File: config.mk
export PLATFORM = ihp-sg13g2
export DESIGN_NAME = falafel_lsu_arbiter
export DESIGN_NICKNAME = d
export VERILOG_FILES = /design/src/rtl/falafel_pkg.sv /design/src/rtl/falafel_rr_picker.sv /design/src/rtl/falafel_lsu_arbiter.sv
export SDC_FILE = /design/constraint.sdc
export NUM_CORES = 1
export LEC_CHECK = 0
export BUFFER_PORTS_ARGS = -buffer_cell sg13g2_buf_2
export CAP_MARGIN = 20
export CORE_AREA = 25 25 216 219
export CTS_BUF_LIST = sg13g2_buf_8
export DETAILED_ROUTE_END_ITERATION = 6
export DIE_AREA = 0 0 241 244
export PLACE_DENSITY = 0.5
export SYNTH_ARGS = -nofsm -noshare
export SYNTH_HDL_FRONTEND = slang
export SYNTH_SLANG_ARGS = --single-unit
File: constraint.sdc
create_clock -name clk_i -period 0.85 [get_ports clk_i]
set_clock_uncertainty 0.1 [all_clocks]
set_input_delay 0.1275 -clock clk_i [delete_from_list [all_inputs] [get_ports clk_i]]
set_output_delay 0.1275 -clock clk_i [all_outputs]
set_load 0.05 [all_outputs]
File: src/rtl/falafel_pkg.sv
// ---------------------------------------------------------------------------
// falafel_pkg
// Shared types for the falafel allocator datapath: LSU operation codes, the
// machine word, the free-list block descriptor and the LSU arbiter FSM state.
// ---------------------------------------------------------------------------
package falafel_pkg;

  typedef logic [31:0] word_t;

  // Free-list block descriptor as stored in memory.
  typedef struct packed {
    word_t next;
    word_t size;
  } free_block_t;

  // Operation encoding 0 is the idle/default value driven on unused buses.
  typedef enum logic [2:0] {
    LSU_READ        = 3'd0,
    LSU_WRITE       = 3'd1,
    LSU_LOCK        = 3'd2,
    LSU_UNLOCK      = 3'd3,
    LSU_READ_BLOCK  = 3'd4,
    LSU_WRITE_BLOCK = 3'd5
  } lsu_op_e;

  typedef enum logic [1:0] {
    ARB_IDLE     = 2'd0,
    ARB_GRANT    = 2'd1,
    ARB_WAIT_RSP = 2'd2
  } arb_state_e;

endpackage

File: src/rtl/falafel_rr_picker.sv
// ---------------------------------------------------------------------------
// falafel_rr_picker
// Combinational round-robin selector: returns the first set bit of valid at
// or after prio, wrapping modulo NUM_REQ.
//   valid  in  NUM_REQ  request bitmap
//   prio   in  IDX_W    highest-priority index
//   idx    out IDX_W    selected index (0 when nothing is valid)
//   any    out 1        at least one bit of valid is set
// ---------------------------------------------------------------------------
module falafel_rr_picker #(
  parameter int NUM_REQ = 2,
  parameter int IDX_W   = $clog2(NUM_REQ)
) (
  input  logic [NUM_REQ-1:0] valid,
  input  logic [IDX_W-1:0]   prio,
  output logic [IDX_W-1:0]   idx,
  output logic               any
);

  function automatic int rot_idx(input int base, input int off);
    int sum;
    sum = base + off;
    return (sum >= NUM_REQ) ? sum - NUM_REQ : sum;
  endfunction

  // Scan from the farthest offset down to 0 so the nearest valid index,
  // written last, is the one that sticks.
  always_comb begin
    // NOTE: every output gets a default before the loop so no path leaves it
    // unassigned, which would otherwise infer a latch.
    idx = '0;
    any = 1'b0;
    for (int off = NUM_REQ - 1; off >= 0; off--) begin
      if (valid[rot_idx(int'(prio), off)]) begin
        idx = IDX_W'(rot_idx(int'(prio), off));
        any = 1'b1;
      end
    end
  end

endmodule

File: src/rtl/falafel_lsu_arbiter.sv
// ---------------------------------------------------------------------------
// falafel_lsu_arbiter
// Round-robin arbiter sharing one falafel_lsu between NUM_REQ requesters.
// One transaction is in flight at a time; the grant is held from request
// acceptance until the response is consumed. A requester that raises
// req_hold_i at its response handshake keeps the grant for its next request,
// so lock / read-modify-write / unlock sequences stay atomic.
//
// Ports
//   clk_i, rst_ni             clock, async active-low reset
//   req_val_i / req_rdy_o     per-requester request handshake
//   req_op_i, req_addr_i, req_word_i, req_lock_id_i, req_block_i
//                             per-requester request fields
//   req_hold_i                keep the grant after this response
//   rsp_val_o / rsp_rdy_i     per-requester response handshake
//   rsp_word_o, rsp_block_o   response data, broadcast
//   lsu_req_*                 forwarded request to the LSU
//   lsu_rsp_*                 response from the LSU
// All outputs are decoded from the FSM state, so every output is 0 in reset.
// ---------------------------------------------------------------------------
module falafel_lsu_arbiter
  import falafel_pkg::*;
#(
  parameter int NUM_REQ = 2,
  parameter int IDX_W   = $clog2(NUM_REQ)
) (
  input  logic               clk_i,
  input  logic               rst_ni,

  input  logic [NUM_REQ-1:0] req_val_i,
  output logic [NUM_REQ-1:0] req_rdy_o,
  input  lsu_op_e            req_op_i      [NUM_REQ],
  input  word_t              req_addr_i    [NUM_REQ],
  input  word_t              req_word_i    [NUM_REQ],
  input  word_t              req_lock_id_i [NUM_REQ],
  input  free_block_t        req_block_i   [NUM_REQ],
  input  logic [NUM_REQ-1:0] req_hold_i,

  output logic [NUM_REQ-1:0] rsp_val_o,
  input  logic [NUM_REQ-1:0] rsp_rdy_i,
  output word_t              rsp_word_o,
  output free_block_t        rsp_block_o,

  output logic               lsu_req_val_o,
  input  logic               lsu_req_rdy_i,
  output lsu_op_e            lsu_req_op_o,
  output word_t              lsu_req_addr_o,
  output word_t              lsu_req_word_o,
  output word_t              lsu_req_lock_id_o,
  output free_block_t        lsu_req_block_o,

  input  logic               lsu_rsp_val_i,
  output logic               lsu_rsp_rdy_o,
  input  word_t              lsu_rsp_word_i,
  input  free_block_t        lsu_rsp_block_i
);

  arb_state_e       state_q;
  logic [IDX_W-1:0] grant_q;
  logic [IDX_W-1:0] prio_q;

  logic [IDX_W-1:0] pick_idx;
  logic             pick_any;
  logic [IDX_W-1:0] prio_next;
  logic             req_fire;
  logic             rsp_fire;

  falafel_rr_picker #(
    .NUM_REQ (NUM_REQ),
    .IDX_W   (IDX_W)
  ) u_picker (
    .valid (req_val_i),
    .prio  (prio_q),
    .idx   (pick_idx),
    .any   (pick_any)
  );

  // Priority moves to the requester just after the one that was served.
  assign prio_next = (grant_q == IDX_W'(NUM_REQ - 1)) ? '0 : grant_q + IDX_W'(1);

  assign req_fire = (state_q == ARB_GRANT)    && req_val_i[grant_q] && lsu_req_rdy_i;
  assign rsp_fire = (state_q == ARB_WAIT_RSP) && lsu_rsp_val_i      && rsp_rdy_i[grant_q];

  // Output steering: only the granted requester is connected to the LSU, and
  // only in the phase matching the handshake in progress.
  always_comb begin
    req_rdy_o         = '0;
    rsp_val_o         = '0;
    rsp_word_o        = '0;
    rsp_block_o       = '0;
    lsu_req_val_o     = 1'b0;
    lsu_req_op_o      = LSU_READ;
    lsu_req_addr_o    = '0;
    lsu_req_word_o    = '0;
    lsu_req_lock_id_o = '0;
    lsu_req_block_o   = '0;
    lsu_rsp_rdy_o     = 1'b0;

    case (state_q)
      ARB_GRANT: begin
        lsu_req_val_o      = req_val_i[grant_q];
        lsu_req_op_o       = req_op_i[grant_q];
        lsu_req_addr_o     = req_addr_i[grant_q];
        lsu_req_word_o     = req_word_i[grant_q];
        lsu_req_lock_id_o  = req_lock_id_i[grant_q];
        lsu_req_block_o    = req_block_i[grant_q];
        req_rdy_o[grant_q] = lsu_req_rdy_i;
      end
      ARB_WAIT_RSP: begin
        rsp_val_o[grant_q] = lsu_rsp_val_i;
        lsu_rsp_rdy_o      = rsp_rdy_i[grant_q];
        rsp_word_o         = lsu_rsp_word_i;
        rsp_block_o        = lsu_rsp_block_i;
      end
      default: ;
    endcase
  end

  always_ff @(posedge clk_i or negedge rst_ni) begin
    if (!rst_ni) begin
      state_q <= ARB_IDLE;
      grant_q <= '0;
      prio_q  <= '0;
    end else begin
      // NOTE: state registers use non-blocking assignments so every register
      // samples the pre-edge values regardless of statement order.
      case (state_q)
        ARB_IDLE: begin
          if (pick_any) begin
            grant_q <= pick_idx;
            state_q <= ARB_GRANT;
          end
        end
        ARB_GRANT: begin
          // A requester dropping valid here simply leaves us waiting.
          if (req_fire) state_q <= ARB_WAIT_RSP;
        end
        ARB_WAIT_RSP: begin
          if (rsp_fire) begin
            if (req_hold_i[grant_q]) begin
              state_q <= ARB_GRANT;
            end else begin
              prio_q  <= prio_next;
              state_q <= ARB_IDLE;
            end
          end
        end
        default: state_q <= ARB_IDLE;
      endcase
    end
  end

endmodule

File: ihp-sg13g2_excerpts/config.mk
# Some lines of ihp-sg13g2/config.mk
# A value set with ?= is a default, which the design's own settings replace.
export DONT_USE_CELLS += \
sg13g2_lgcp_1 \
sg13g2_sighold \
sg13g2_slgcp_1 \
sg13g2_dfrbp_2
export MIN_ROUTING_LAYER    ?= Metal2
export MAX_ROUTING_LAYER    ?= Metal5
File: ihp-sg13g2_excerpts/tech.lef
# Some lines of ihp-sg13g2/lef/sg13g2_tech.lef
LAYER Metal1
  TYPE ROUTING ;
  DIRECTION HORIZONTAL ;
  PITCH 0.42 ;
  WIDTH 0.16 ;
END Metal1
LAYER Metal2
  TYPE ROUTING ;
  DIRECTION VERTICAL ;
  PITCH 0.48 ;
  WIDTH 0.20 ;
END Metal2
LAYER Metal3
  TYPE ROUTING ;
  DIRECTION HORIZONTAL ;
  PITCH 0.42 ;
  WIDTH 0.20 ;
END Metal3
LAYER Metal4
  TYPE ROUTING ;
  DIRECTION VERTICAL ;
  PITCH 0.48 ;
  WIDTH 0.20 ;
END Metal4
LAYER Metal5
  TYPE ROUTING ;
  DIRECTION HORIZONTAL ;
  PITCH 0.42 ;
  WIDTH 0.20 ;
END Metal5
# Some lines of ihp-sg13g2/lef/sg13g2_stdcell.lef
SITE CoreSite
  CLASS CORE ;
  SIZE 0.48 BY 3.78 ;
END CoreSite
File: ihp-sg13g2_excerpts/setRC.tcl
# Some lines of ihp-sg13g2/setRC.tcl
# Resistance in kohm and capacitance in pF, per um of wire. Final timing uses extracted values instead.
set_layer_rc -layer Metal2 -resistance 2.53519E-03 -capacitance 1.69121E-04
set_layer_rc -layer Metal3 -resistance 1.54329E-03 -capacitance 1.82832E-04
set_layer_rc -layer Metal4 -resistance 6.31424E-04 -capacitance 1.66454E-04
set_layer_rc -layer Metal5 -resistance 6.84051E-04 -capacitance 8.57431E-05
set_wire_rc -signal -resistance 2.07259E-03 -capacitance 1.73072E-04
set_wire_rc -clock -resistance 2.48603E-03 -capacitance 1.44812E-04
File: ihp-sg13g2_excerpts/cells.lib
/* Excerpt of the cell library that the flow read, with its values unchanged. Cells: for some kinds
   of gate, the type with the most instances after synthesis (run 1). Some cells of the worst setup
   path after synthesis (run 1) are included. Some of that path's arcs have their delay table, with
   only the index points near the path's slews and loads. Of an arc's conditions, only those that
   set its delay on the path are kept. Everything else is left out. */
/* ihp-sg13g2/lib/sg13g2_stdcell_typ_1p20V_25C.lib */
library (sg13g2_stdcell_typ_1p20V_25C) {
  delay_model : table_lookup;
  capacitive_load_unit (1,pf);
  leakage_power_unit : "1pW";
  time_unit : "1ns";
  voltage_unit : "1V";
  nom_temperature : 25;
  nom_voltage : 1.2;
  operating_conditions (sg13g2_stdcell_typ_1p20V_25C) {
    process : 1;
    temperature : 25;
    voltage : 1.2;
  }
  lu_table_template (TIMING_DELAY_7x7ds1) {
    variable_1 : input_net_transition;
    variable_2 : total_output_net_capacitance;
  }
  cell (sg13g2_a21oi_1) {
    area : 9.072;
    cell_leakage_power : 114.477;
    pin (Y) {
      direction : "output";
      function : "!((A1*A2)+B1)";
      timing () {
        related_pin : "B1";
        timing_sense : negative_unate;
        timing_type : combinational;
        when : "(A1 * !A2)";
        cell_rise (TIMING_DELAY_7x7ds1) {
          index_1 ("0.0186, 0.0966, 0.174");
          index_2 ("0.039, 0.0648");
          values ( \
            "0.26846, 0.41776", \
            "0.303945, 0.453705", \
            "0.338496, 0.488213" \
          );
        }
      }
    }
    pin (A1) {
      direction : "input";
      capacitance : 0.00301392;
    }
    pin (A2) {
      direction : "input";
      capacitance : 0.00304949;
    }
    pin (B1) {
      direction : "input";
      capacitance : 0.00287829;
    }
  }
  cell (sg13g2_and2_1) {
    area : 9.072;
    cell_leakage_power : 137.61;
    pin (X) {
      direction : "output";
      function : "(A*B)";
    }
    pin (A) {
      direction : "input";
      capacitance : 0.00254256;
    }
    pin (B) {
      direction : "input";
      capacitance : 0.00253612;
    }
  }
  cell (sg13g2_buf_16) {
    area : 45.36;
    pin (X) {
      direction : "output";
      function : "A";
      timing () {
        related_pin : "A";
        timing_sense : positive_unate;
        timing_type : combinational;
        cell_rise (TIMING_DELAY_7x7ds1) {
          index_1 ("0.0186, 0.0966");
          index_2 ("0.001, 0.3744");
          values ( \
            "0.0559696, 0.129942", \
            "0.09361, 0.168776" \
          );
        }
      }
    }
    pin (A) {
      direction : "input";
      capacitance : 0.0170499;
    }
  }
  cell (sg13g2_dfrbpq_1) {
    area : 48.9888;
    pin (Q) {
      direction : "output";
      function : "IQ";
      timing () {
        related_pin : "CLK";
        timing_sense : non_unate;
        timing_type : rising_edge;
        cell_rise (TIMING_DELAY_7x7ds1) {
          index_1 ("0.0186, 0.0966");
          index_2 ("0.001, 0.0234");
          values ( \
            "0.156312, 0.221556", \
            "0.193883, 0.259702" \
          );
        }
      }
    }
    pin (CLK) {
      direction : "input";
      capacitance : 0.00276968;
    }
    pin (D) {
      direction : "input";
      capacitance : 0.00141962;
    }
    pin (RESET_B) {
      direction : "input";
      capacitance : 0.00508666;
    }
    ff (IQ,IQN) {
      clear : "RESET_B'";
      clocked_on : "CLK";
      next_state : "D";
    }
  }
  cell (sg13g2_nand2_1) {
    area : 7.2576;
    cell_leakage_power : 81.2456;
    pin (Y) {
      direction : "output";
      function : "!(A*B)";
    }
    pin (A) {
      direction : "input";
      capacitance : 0.00288593;
    }
    pin (B) {
      direction : "input";
      capacitance : 0.00297812;
    }
  }
  cell (sg13g2_nand2b_2) {
    area : 14.5152;
    pin (Y) {
      direction : "output";
      function : "!(!A_N*B)";
      timing () {
        related_pin : "B";
        timing_sense : negative_unate;
        timing_type : combinational;
        cell_fall (TIMING_DELAY_7x7ds1) {
          index_1 ("0.0186, 0.0966, 0.174");
          index_2 ("0.001, 0.0468");
          values ( \
            "0.0274965, 0.129096", \
            "0.0485484, 0.170376", \
            "0.0602434, 0.206255" \
          );
        }
      }
    }
    pin (A_N) {
      direction : "input";
      capacitance : 0.00219968;
    }
    pin (B) {
      direction : "input";
      capacitance : 0.00561566;
    }
  }
}
After elaboration in Yosys (flattened, before gate mapping)
Cells that the tools add are included.

Flip-flop bits (word level): 4. Input port bits: 432. Output and inout bits: 265. Logic and storage cells: 84.

Add/subtract/negate cells: 4. Magnitude comparators: 7. Eq/ne operators: 5. Mux-type cells: 52. Bitwise logic cells: 4. Reduce and logical (&&, ||, !) cells: 9.

Operator list (number): two-way mux 32 bit (15); two-way mux 64 bit (5); less-than comparator 32 x 3 -> 1 bit (second input constant) (2); greater-or-equal comparator 32 x 3 -> 1 bit (second input constant) (1); two-way mux 1 bit (21); two-way mux 3 bit (4); two-way mux 2 bit (5); inequality test 2 bit (second input constant) (3); one-hot mux 2 bit (3 select lines) (1); AND reduction 3 bit (2); logical AND 1 bit (5); AND 2 bit (2); subtractor 1 x 2 -> 3 bit (second input constant) (1); subtractor 2 x 2 -> 3 bit (second input constant) (1); adder 1 x 1 -> 2 bit (second input constant) (1); == test 2 x 1 -> 1 bit (second input constant) (1); == test 2 bit (second input constant) (1); greater-or-equal comparator 1 x 2 -> 1 bit (second input constant) (1); greater-or-equal comparator 2 bit (second input constant) (1); zero test 2 bit (1); less-than comparator 1 x 2 -> 1 bit (second input constant) (1); NOT 1 -> 2 bit (1); AND reduction 2 bit (1); adder 1 bit (second input constant) (1); other kinds (3) (3).

Logic depth before layout (Yosys ltp)
Gate-level depths: netlist (run 1).

Depth after elaboration: 10. Gate-level depth with buffers: 6. Mapped depth without buffers: 3.

Cells and area by module
Synthesis (run 1) repeated with hierarchy kept, for this count alone.

Cell total of the unflattened synthesis: 690. Area total of the unflattened synthesis: 6054.6 µm².

Modules (own cells, without submodules): falafel_lsu_arbiter (times used 1, cells an instance 687, area an instance 6027.4 µm², seq. area each 196.0 µm²); falafel_rr_picker (times used 1, cells an instance 3, area an instance 27.2 µm², seq. area each 0.0 µm²).

Worst setup path after synthesis (run 1)
No wires, ideal clock.

Kind: reg-to-output. Start: register state_q[0]. End: output port lsu_req_block_o[53] (netlist name). Data arrival time: 0.920 ns. Data required time: 0.622 ns. Slack: -0.298 ns. Cell stages (with the launch flop): 7. Path buffers: 4. Path through: dfrbpq_1 > buf_16 > nand2b_2 > buf_8 > buf_8 > buf_4 > a21oi_1.

RTL lines: start, declared (RTL line falafel_lsu_arbiter.sv:58) `arb_state_e state_q;`; start signal, assigned (RTL line falafel_lsu_arbiter.sv:121) `state_q <= ARB_IDLE;`; start signal, assigned (RTL line falafel_lsu_arbiter.sv:131) `state_q <= ARB_GRANT;`; start signal, assigned (RTL line falafel_lsu_arbiter.sv:136) `if (req_fire) state_q <= ARB_WAIT_RSP;`; end, declared (RTL line falafel_lsu_arbiter.sv:50) `output free_block_t lsu_req_block_o,`.

Final worst setup path (run 1)
Start: register grant_q. End: output port lsu_req_addr_o[3].

Cells in the longest elaborated chain, start to end: 5.

RTL lines: start, declared (RTL line falafel_lsu_arbiter.sv:59) `logic [IDX_W-1:0] grant_q;`; start signal, assigned (RTL line falafel_lsu_arbiter.sv:130) `grant_q <= pick_idx;`; NOT 1 -> 2 bit (implied by the code) (RTL line falafel_lsu_arbiter.sv:103) `lsu_req_addr_o = req_addr_i[grant_q];`; two-way mux 32 bit (implied by the code) (3 in series) (RTL line falafel_lsu_arbiter.sv:103); two-way mux 32 bit (RTL line falafel_lsu_arbiter.sv:99) `case (state_q)`; end, declared (RTL line falafel_lsu_arbiter.sv:47) `output word_t lsu_req_addr_o,`.

No other way between the ends. The select of a mux whose other input is x is not followed.

Use of the excerpt's cells after synthesis (run 1)
Instances and area: nand2_1 (number 330, area of all instances 2395.0 µm²); a21oi_1 (number 163, area of all instances 1478.7 µm²); and2_1 (number 100, area of all instances 907.2 µm²); dfrbpq_1 (number 4, area of all instances 196.0 µm²); buf_16 (number 1, area of all instances 45.4 µm²); nand2b_2 (number 1, area of all instances 14.5 µm²); other types (20) (number 90, area of all instances 1212.0 µm²); all cells (number 689, area of all instances 6248.8 µm²).

Cell delays on the worst setup path before layout (run 1)
No wires, ideal clock.

Kind: reg-to-output. Clock arrival at the launching flip-flop: 0.0000 ns.

Arc by arc: dfrbpq_1 (timing arc CLK to Q, edges rise to rise, input transition 0.0000 ns, fanout 1, load capacitance 0.0173 pF, arc delay 0.1948 ns); buf_16 (timing arc A to X, edges rise to rise, input transition 0.0798 ns, fanout 7, load capacitance 0.0246 pF, arc delay 0.0903 ns); nand2b_2 (timing arc B to Y, edges rise to fall, input transition 0.0230 ns, fanout 1, load capacitance 0.0084 pF, arc delay 0.0453 ns); buf_8 (timing arc A to X, edges fall to fall, input transition 0.0415 ns, fanout 10, load capacitance 0.0316 pF, arc delay 0.0848 ns); buf_8 (timing arc A to X, edges fall to fall, input transition 0.0281 ns, fanout 10, load capacitance 0.0332 pF, arc delay 0.0789 ns); buf_4 (timing arc A to X, edges fall to fall, input transition 0.0282 ns, fanout 10, load capacitance 0.0281 pF, arc delay 0.0859 ns); a21oi_1 (timing arc B1 to Y, edges fall to rise, input transition 0.0364 ns, fanout 1, load capacitance 0.0500 pF, arc delay 0.3402 ns).

Data arrival time: 0.9203 ns. Data required time: 0.6225 ns. Slack: -0.2978 ns.

==> impl_metrics.py, run 1 <==
metrics = {
    "sta": {
        "finalHoldViolations": 0,
        "fin_crit_ps": 1170,
        "tns_ps": -73580,
        "finalMaxSlewViolations": 0,
        "maxSlewHeadroom": 0.945,
        "fmax_ghz": 0.851,
        "fin_crit_sh": 1.38,
        "rsz0062_at_grt": "yes",
        "setup_slack_ps": -325,
        "tightest_slew_ps": 137,
        "drv_fanout": 0,
        "setup_violations": 268,
    },
    "floorplanning": {
        "pin_count": 697,
        "n_tap_cell": 0,
        "start_util": 0.174,
        "die_w_um": 241,
        "dieHeight_um": 244,
        "rows": 50,
        "core_area_um2": 36000,
        "dieArea_um2": 58800,
    },
    "yosys": {
        "ys_ff_latch": 4,
        "netlist.top_cell.by_area": "nand2_1",
        "syn_nets": 1121,
        "yosys-top-cells-area": "nand2_1, a21oi_1, and2_1",
        "synth_warnings": 1,
        "postSynthAreaPerCell_um2": 9.07,
        "ys_types": 26,
        "yosys.area.top_type_share": 0.383,
        "synth-seq-area-share": 0.0314,
        "syn_area_um2": 6250,
        "yosys_most_used_dff": "dfrbpq_1",
        "synthCells": 689,
    },
    "worst_setup_path": {
        "worst-path-stages": 6,
        "rr_endpoint": "state_q[0]$_DFFE_PN0P_",
        "required_ps": 620,
        "path_cells": "buf_8, buf_8, buf_8, nand2_1, a21oi_2, buf_8",
        "reg2reg_setup_slack_ps": -290,
        "rr_worst_depth": 6,
        "crit_family": "buffers and inverters",
        "arrival_ps": 950,
        "path_buf_inv": 4,
        "cp-startpoint": "grant_q$_DFFE_PN0P_",
        "crit_slowest_cell": "dfrbpq_2",
        "path_common_cell": "buf_8",
        "r2r-start": "grant_q$_DFFE_PN0P_",
        "critPathCapture": "lsu_req_addr_o[3]",
        "worst_setup_path_end_kind": "output pin",
        "critPathMaxFanout": 8,
        "start_kind": "flip-flop",
        "crit_type": "reg -> out",
        "crit_path_max_incr_delay_ps": 240,
    },
    "global_route": {
        "grt_pass1_wl_um": 73100,
        "gr-total-overflow": 0,
        "grt_max_degree": 9,
        "antenna_found_initial": 0,
        "grt_pass1_vias": 8077,
        "grt_usage": 0.116,
    },
    "pwr": {
        "p_leak_uw": 1.28,
        "power.density_nw_per_um2": 1660,
        "max-vdd-ir-drop_mv": 40.7,
    },
    "clocking": {
        "numCtsBuffers": 3,
        "numClockSinks": 4,
        "root_buffer": "buf_8",
        "h-tree-depth": 1,
        "cts_hold_buf": 0,
        "clockBufferDepth": 2,
        "clk_pin_slew_worst_paths_ps": 20,
        "cts_tree": "built",
        "clk_latency_ps": 120,
    },
    "status": {
        "violations": "setup timing",
        "status": "finished with violations",
    },
    "route": {
        "vias": 7732,
        "drcViolationCount": 0,
        "viasPerCell": 5.14,
        "firstDrtPassIters": 5,
        "dr.first_iter.drc_count": 383,
        "ant_nets": 0,
        "drt-total-wl_um": 56200,
        "wl_per_cell_um": 37.4,
    },
    "min_path": {
        "hold_class": "in -> reg",
    },
    "placement": {
        "hpwl_um": 47800,
        "preCtsSetupSlack_ps": -482,
        "port_buffers": 696,
        "gp_congestion": 0.666,
    },
    "final_layout": {
        "n_antenna_cell": 0,
        "drive_gt1_frac": 0.798,
        "final_core_util": 0.592,
        "area_growth_syn_to_layout_pct": 241,
        "fillerInstances": 1884,
        "fin_nets": 1936,
    },
    "flow_run": {
        "maxCapViolCount": 0,
    },
}
==> routing by layer <==
| layer | global-route usage | wire, um |
|---|---|---|
| Metal2 | 0.290 | 30800 |
| Metal3 | 0.184 | 24400 |
| Metal5 | 0 | 0 |
| Metal4 | 0 | 967 |
==> cells in the mapped netlist, types with 2 or more instances <==
cell type	count
o21ai_1	2
nand2_1	330
nor2_1	3
a21o_1	2
buf_8	20
and3_1	3
a21oi_1	163
and2_1	100
dfrbpq_1	4
buf_1	2
buf_4	10
buf_2	34
mux2_1	3
==> sequential cells by signal, summed over array words and instances (netlist names) <==
signal	flops
prio_q	1
state_q	2
grant_q	1
==> worst register-to-register path, delay by kind of cell, from the launching register on <==
kind            cells  stage delay, ps
buf+inv             3             300
flops               1             240
compound gates      2             200
mux                 1             170
==> per-stage QoR <==
| step | hold slack [ps] | total power [uW] | std cells | cell area (um2) |
|---|---|---|---|---|
| after floorplan | 106 | 14900 | 689 | 7600 |
| after global placement | 207 | 22300 | 1470 | 14500 |
| after detailed placement | 209 | 22300 | 1475 | 14600 |
| after CTS | 88.9 | 31700 | 1492 | 19800 |
| after global routing | 94.6 | 36600 | 1503 | 21300 |
| final | 80.8 | 35300 | 1503 | 21300 |
==> cells by family (layout without fill, tap and decap cells) <==
| group | after synthesis | after routing | share of synthesized area |
|---|---|---|---|
| AOI/OAI and AO/OA | 168 | 168 | 0.245 |
| and+or+nand+nor | 445 | 445 | 0.554 |
| DFF | 4 | 4 | 0.0314 |
| buffers and inverters | 69 | 883 | 0.160 |
| muxes | 3 | 3 | 0.00871 |
==> power by group <==
part	total, uW	switching [uW]	internal, uW
Clock	335	72.9	262
Combinational	34600	16700	17900
Sequential	405	56.2	349
==> layout by cell type (no fill, tap or decap), drive strengths merged <==
cell,n
a22oi,1
a21oi,163
nand4,1
nand2b,2
inv,3
nand3,1
nor2,3
nand3b,1
nand2,330
dfrbpq,4
and3,3
nor3,1
buf,880
o21ai,2
or4,1
and2,100
nor2b,2
a21o,2
mux2,3
==> worst min-delay path by stage <==
stage                            start             endpoint  cells after the start
after floorplan           req_val_i[0]  grant_q$_DFFE_PN0P_                      1
after global placement    req_val_i[0]  grant_q$_DFFE_PN0P_                      2
final                     req_val_i[0]  grant_q$_DFFE_PN0P_                      2
after detailed placement  req_val_i[0]  grant_q$_DFFE_PN0P_                      2
after global routing      req_val_i[0]  grant_q$_DFFE_PN0P_                      2
after CTS                 req_val_i[0]  grant_q$_DFFE_PN0P_                      2
==> layout make-up <==
type | instances | area [um2] | area share
Clock inverter | 1 | 5.44 | 0.000255
Sequential cell | 4 | 201 | 0.00944
Multi-Input combinational cell | 616 | 6420 | 0.301
Timing Repair Buffer | 877 | 14600 | 0.685
Inverter | 2 | 23.6 | 0.00111
Clock buffer | 3 | 70.8 | 0.00332
==> what timing repair did <==
action                                  4_1_cts  5_1_grt
resized for setup                           712      128
setup buffers                                14       12
endpoints found under the setup margin      268      268
hold endpoints to repair                      0        0
pin swaps                                    65       29
gates cloned                                  0        0
Note: power is estimated with default switching activity, not from simulation.
==> run 2: changes to the inputs <==
- CORE_AREA: 25 25 216 219 -> 30 30 210 213
- DIE_AREA: 0 0 241 244 -> 0 0 240 243
- PLACE_DENSITY: 0.5 -> 0.55
==> run 2 against run 1 <==
Net effect: the flow still finishes with violations (setup timing); highest routed layer is now Metal5; design area down 0.49%; largest cell class unchanged; routed wire length rose by 13%; final cell count shrank 0.73%; global-route usage increased by 1.4 points; largest power group unchanged.
==> impl_metrics.py, run 2 (synthesis results as in run 1) <==
metrics = {
    "floorplanning": {
        "core_area_um2": 32600,
        "rows": 48,
        "pin_count": 697,
        "dieHeight_um": 243,
        "start_util": 0.192,
        "die_w_um": 240,
        "dieArea_um2": 58300,
        "n_tap_cell": 0,
    },
    "global_route": {
        "grt_usage": 0.129,
        "use_metal4": 0.00527,
        "grt_max_degree": 9,
        "grtUsagemetal3": 0.201,
        "antenna_found_initial": 0,
        "gr-total-overflow": 0,
        "grt_pass1_vias": 8209,
        "top_usage_layer": "Metal2",
        "metal2_usage": 0.326,
        "grt_pass1_wl_um": 79600,
    },
    "final_layout": {
        "n_antenna_cell": 0,
        "regMostFlops": "state_q",
        "largest_register_ffs": 2,
        "area_growth_syn_to_layout_pct": 240,
        "final_core_util": 0.652,
        "top_regs": "state_q x2, grant_q x1, prio_q x1",
        "fin_nets": 1925,
        "final_common_cell": "buf_2",
        "layout_common_cells": "buf_2, buf_8, nand2_1",
        "drive_gt1_frac": 0.829,
    },
    "route": {
        "drcViolationCount": 0,
        "wl_per_cell_um": 42.6,
        "vias": 8302,
        "viasPerCell": 5.56,
        "firstDrtPassIters": 5,
        "drt-total-wl_um": 63600,
        "ant_nets": 0,
        "dr.first_iter.drc_count": 695,
    },
    "sta": {
        "tightest_slew_ps": 116,
        "fin_crit_sh": 1.41,
        "finalHoldViolations": 0,
        "setup_violations": 268,
        "finalMaxSlewViolations": 0,
        "rsz0062_at_grt": "yes",
        "holdWs_ps": 81.1,
        "drv_fanout": 0,
        "fmax_ghz": 0.832,
        "setup_slack_ps": -352,
        "maxSlewHeadroom": 0.954,
        "fin_crit_ps": 1200,
    },
    "clocking": {
        "clk_latency_ps": 120,
        "numCtsBuffers": 3,
        "h-tree-depth": 1,
        "root_buffer": "buf_8",
        "clk_pin_slew_worst_paths_ps": 20,
        "cts_tree": "built",
        "clockBufferDepth": 2,
        "numClockSinks": 4,
    },
    "worst_setup_path": {
        "required_ps": 620,
        "worst_setup_path_end_kind": "output pin",
        "crit_type": "reg -> out",
        "critPathMaxFanout": 8,
        "arrival_ps": 970,
        "path_cells": "nand2b_2, buf_8, buf_16, buf_16, buf_1, a21oi_2, buf_8",
        "crit_path_max_incr_delay_ps": 180,
        "crit_slowest_cell": "dfrbpq_2",
        "start_kind": "flip-flop",
    },
    "placement": {
        "preCtsSetupSlack_ps": -439,
        "gp_congestion": 0.678,
        "port_buffers": 696,
        "hpwl_um": 50500,
    },
    "pwr": {
        "power_uw": 34700,
        "max-vdd-ir-drop_mv": 37.1,
        "p_leak_uw": 1.09,
        "power.density_nw_per_um2": 1630,
    },
    "status": {
        "status": "finished with violations",
        "violations": "setup timing",
    },
    "min_path": {
        "hold_class": "in -> reg",
    },
    "flow_run": {
        "maxCapViolCount": 0,
    },
}
[run 2: area by class of cell]
type	instances	area, um2
Clock buffer	3	70.8
Clock inverter	1	5.44
Fill cell	1502	11300
Inverter	2	39.9
Multi-Input combinational cell	616	6580
Sequential cell	4	201
Timing Repair Buffer	866	14300
[run 2: timing repair]
item / in CTS / in global routing
endpoints found under the setup margin: 269 / 269
gates resized for setup: 733 / 157
setup buffers: 15 / 4
hold buffers: 0 / 0
pin swaps: 55 / 69
[run 2: final timing paths]
path / start / to / slack [ps] / cells past startpoint
setup / recovery: state_q[1]$_DFFE_PN0P_ / lsu_req_word_o[18] / -350 / 7
hold / removal: req_val_i[0] / grant_q$_DFFE_PN0P_ / 80 / 2
setup reg to reg: grant_q$_DFFE_PN0P_ / state_q[0]$_DFFE_PN0P_ / -270 / 8
hold reg to reg: prio_q$_DFFE_PN0P_ / prio_q$_DFFE_PN0P_ / 220 / 2
max in group asynchronous: rst_ni / state_q[1]$_DFFE_PN0P_ / 510 / 1
min in group asynchronous: rst_ni / grant_q$_DFFE_PN0P_ / 120 / 1
[run 2: metrics by stage]
step / std cells / setup TNS (ps) / area [um2]
2_1_floorplan: 689 / -38760 / 7600
3_3_place_gp: 1470 / -56650 / 14300
3_5_place_dp: 1473 / -69900 / 14400
4_1_cts: 1491 / -76460 / 20200
5_1_grt: 1492 / -86440 / 21200
6_report: 1492 / -72670 / 21200
[run 2: worst max-delay path: cells and delay by family (launching register included)]
family / cells / cell delay (ps)
buffers and inverters: 5 / 450
flip-flops: 1 / 180
AND/OR/NAND/NOR: 1 / 120
AO/OA/AOI/OAI: 1 / 90
[run 2: where the power goes]
group	total [uW]	internal [uW]	switching (uW)
Combinational	34000	17000	17000
Sequential	391	348	42.8
Clock	332	261	69.7
[run 2: per-layer routing]
layer,vias to the layer above,part of all wire,wire length [um]
Metal3,344,0.42,26700
Metal5,-,0.0015,98
Metal4,4,0.039,2490
Metal1,3816,-,-
Metal2,4138,0.54,34300
==> run 3: changes to the inputs <==
- PLACE_DENSITY: 0.55 -> 0.56
==> run 3 against run 2 <==
Net effect: the run still ends with setup timing unresolved; fmax is 2.3% higher; global-route usage is 0.14 points higher; combinational power up 5%; register-to-register slack better by 100 ps; setup slack improved by 26 ps; design area up 2.2%; worst hold slack lost 5.8 ps; largest power group unchanged.
==> impl_metrics.py, run 3 (synthesis results as in run 1) <==
metrics = {
    "clocking": {
        "clockBufferDepth": 2,
        "cts_tree": "built",
        "clk_latency_ps": 120,
        "numClockSinks": 4,
        "clk_pin_slew_worst_paths_ps": 20,
        "numCtsBuffers": 3,
        "root_buffer": "buf_8",
        "cts_hold_buf": 0,
        "h-tree-depth": 1,
    },
    "min_path": {
        "hold_class": "in -> reg",
        "hp-start": "req_val_i[0]",
        "holdPathStages": 2,
        "hold_end": "grant_q$_DFFE_PN0P_",
    },
    "sta": {
        "fin_crit_ps": 1180,
        "maxSlewHeadroom": 0.950,
        "drv_fanout": 0,
        "setup_violations": 269,
        "setup_slack_ps": -326,
        "tns_ps": -73340,
        "tightest_slew_ps": 126,
        "finalHoldViolations": 0,
        "finalMaxSlewViolations": 0,
        "fin_crit_sh": 1.38,
        "holdWs_ps": 75.3,
        "rsz0062_at_grt": "yes",
        "fmax_ghz": 0.851,
    },
    "placement": {
        "gp_congestion": 0.669,
        "preCtsSetupSlack_ps": -472,
        "hpwl_um": 50700,
        "port_buffers": 696,
    },
    "route": {
        "vias": 8460,
        "firstDrtPassIters": 5,
        "ant_nets": 0,
        "drt-total-wl_um": 65100,
        "drcViolationCount": 0,
        "dr.first_iter.drc_count": 773,
        "wl_per_cell_um": 43.6,
        "viasPerCell": 5.66,
    },
    "worst_setup_path": {
        "worst_setup_path_end_kind": "output pin",
        "reg2reg_setup_slack_ps": -170,
        "crit_type": "reg -> out",
        "rr_endpoint": "state_q[0]$_DFFE_PN0P_",
        "start_kind": "flip-flop",
        "path_buf_inv": 5,
        "critPathMaxFanout": 8,
        "crit_path_max_incr_delay_ps": 190,
        "path_common_cell": "buf_8",
        "required_ps": 620,
        "rr_worst_depth": 6,
        "crit_family": "buffers and inverters",
        "arrival_ps": 950,
        "crit_slowest_cell": "dfrbpq_2",
        "r2r-start": "grant_q$_DFFE_PN0P_",
        "path_cells": "buf_8, inv_16, buf_16, buf_8, nand2_1, a21oi_2, buf_8",
    },
    "floorplanning": {
        "n_tap_cell": 0,
        "rows": 48,
        "start_util": 0.192,
        "dieHeight_um": 243,
        "dieArea_um2": 58300,
        "die_w_um": 240,
        "pin_count": 697,
        "core_area_um2": 32600,
    },
    "pwr": {
        "max-vdd-ir-drop_mv": 59.6,
        "p_leak_uw": 1.09,
        "power.density_nw_per_um2": 1680,
        "power_uw": 36500,
    },
    "final_layout": {
        "drive_gt1_frac": 0.814,
        "top_regs": "state_q x2, grant_q x1, prio_q x1",
        "layout_common_cells": "buf_2, buf_8, nand2_1",
        "regMostFlops": "state_q",
        "final_core_util": 0.666,
        "largest_register_ffs": 2,
        "n_antenna_cell": 0,
        "final_common_cell": "buf_2",
        "fin_nets": 1928,
        "area_growth_syn_to_layout_pct": 247,
    },
    "status": {
        "violations": "setup timing",
        "status": "finished with violations",
    },
    "global_route": {
        "gr-total-overflow": 0,
        "grt_pass1_vias": 8118,
        "antenna_found_initial": 0,
        "grt_pass1_wl_um": 80200,
        "grt_max_degree": 9,
        "grt_usage": 0.131,
    },
    "flow_run": {
        "maxCapViolCount": 0,
    },
}
[run 3: routing by layer]
metal	global-route usage	share of wire	wire length [um]
Metal5	0	0.0021	134
Metal4	0.00278	0.042	2760
Metal3	0.206	0.43	28000
Metal2	0.328	0.53	34200
[run 3: repair_timing]
| item | CTS | global route |
|---|---|---|
| setup endpoints to repair | 269 | 269 |
| gates resized for setup | 744 | 147 |
| endpoints found under the hold margin | 0 | 0 |
| setup buffers | 10 | 22 |
| pin swaps | 54 | 54 |
[run 3: through the flow]
step / cell area, um2 / cells
final: 21700 / 1495
after global routing: 21700 / 1495
after CTS: 19900 / 1475
after detailed placement: 14400 / 1463
after global placement: 14400 / 1461
after floorplan: 7600 / 689
[run 3: layout make-up]
cell class,instances,area [um2]
clock buffer,3,70.8
multi-input combinational,616,6490
timing repair buffer,869,14900
clock inverter,1,5.44
sequential,4,201
fill,1428,10900
inverter,2,39.9
[run 3: how the worst max path moves through the flow]
stage | slack (ps) | endpoint | start | cells after the start
2_1_floorplan | -270 | lsu_req_lock_id_o[0] | state_q[0]$_DFFE_PN0P_ | 6
3_3_place_gp | -260 | lsu_req_block_o[12] | grant_q$_DFFE_PN0P_ | 6
3_5_place_dp | -470 | rsp_word_o[25] | state_q[1]$_DFFE_PN0P_ | 7
4_1_cts | -320 | lsu_req_block_o[44] | state_q[1]$_DFFE_PN0P_ | 6
5_1_grt | -380 | lsu_req_block_o[51] | grant_q$_DFFE_PN0P_ | 7
6_report | -330 | lsu_req_addr_o[15] | grant_q$_DFFE_PN0P_ | 7
[run 3: where the power goes]
part / internal (uW) / switching, uW / total [uW]
sequential: 348 / 34.4 / 382
combinational: 18400 / 17400 / 35800
clock: 262 / 71.2 / 333
[run 3: worst reg2reg max path, stage by stage, from the launching register on]
cell,delay (ps)
dfrbpq_2,200
buf_8,90
buf_16,80
mux2_1,160
buf_2,80
a21o_1,100
o21ai_1,70
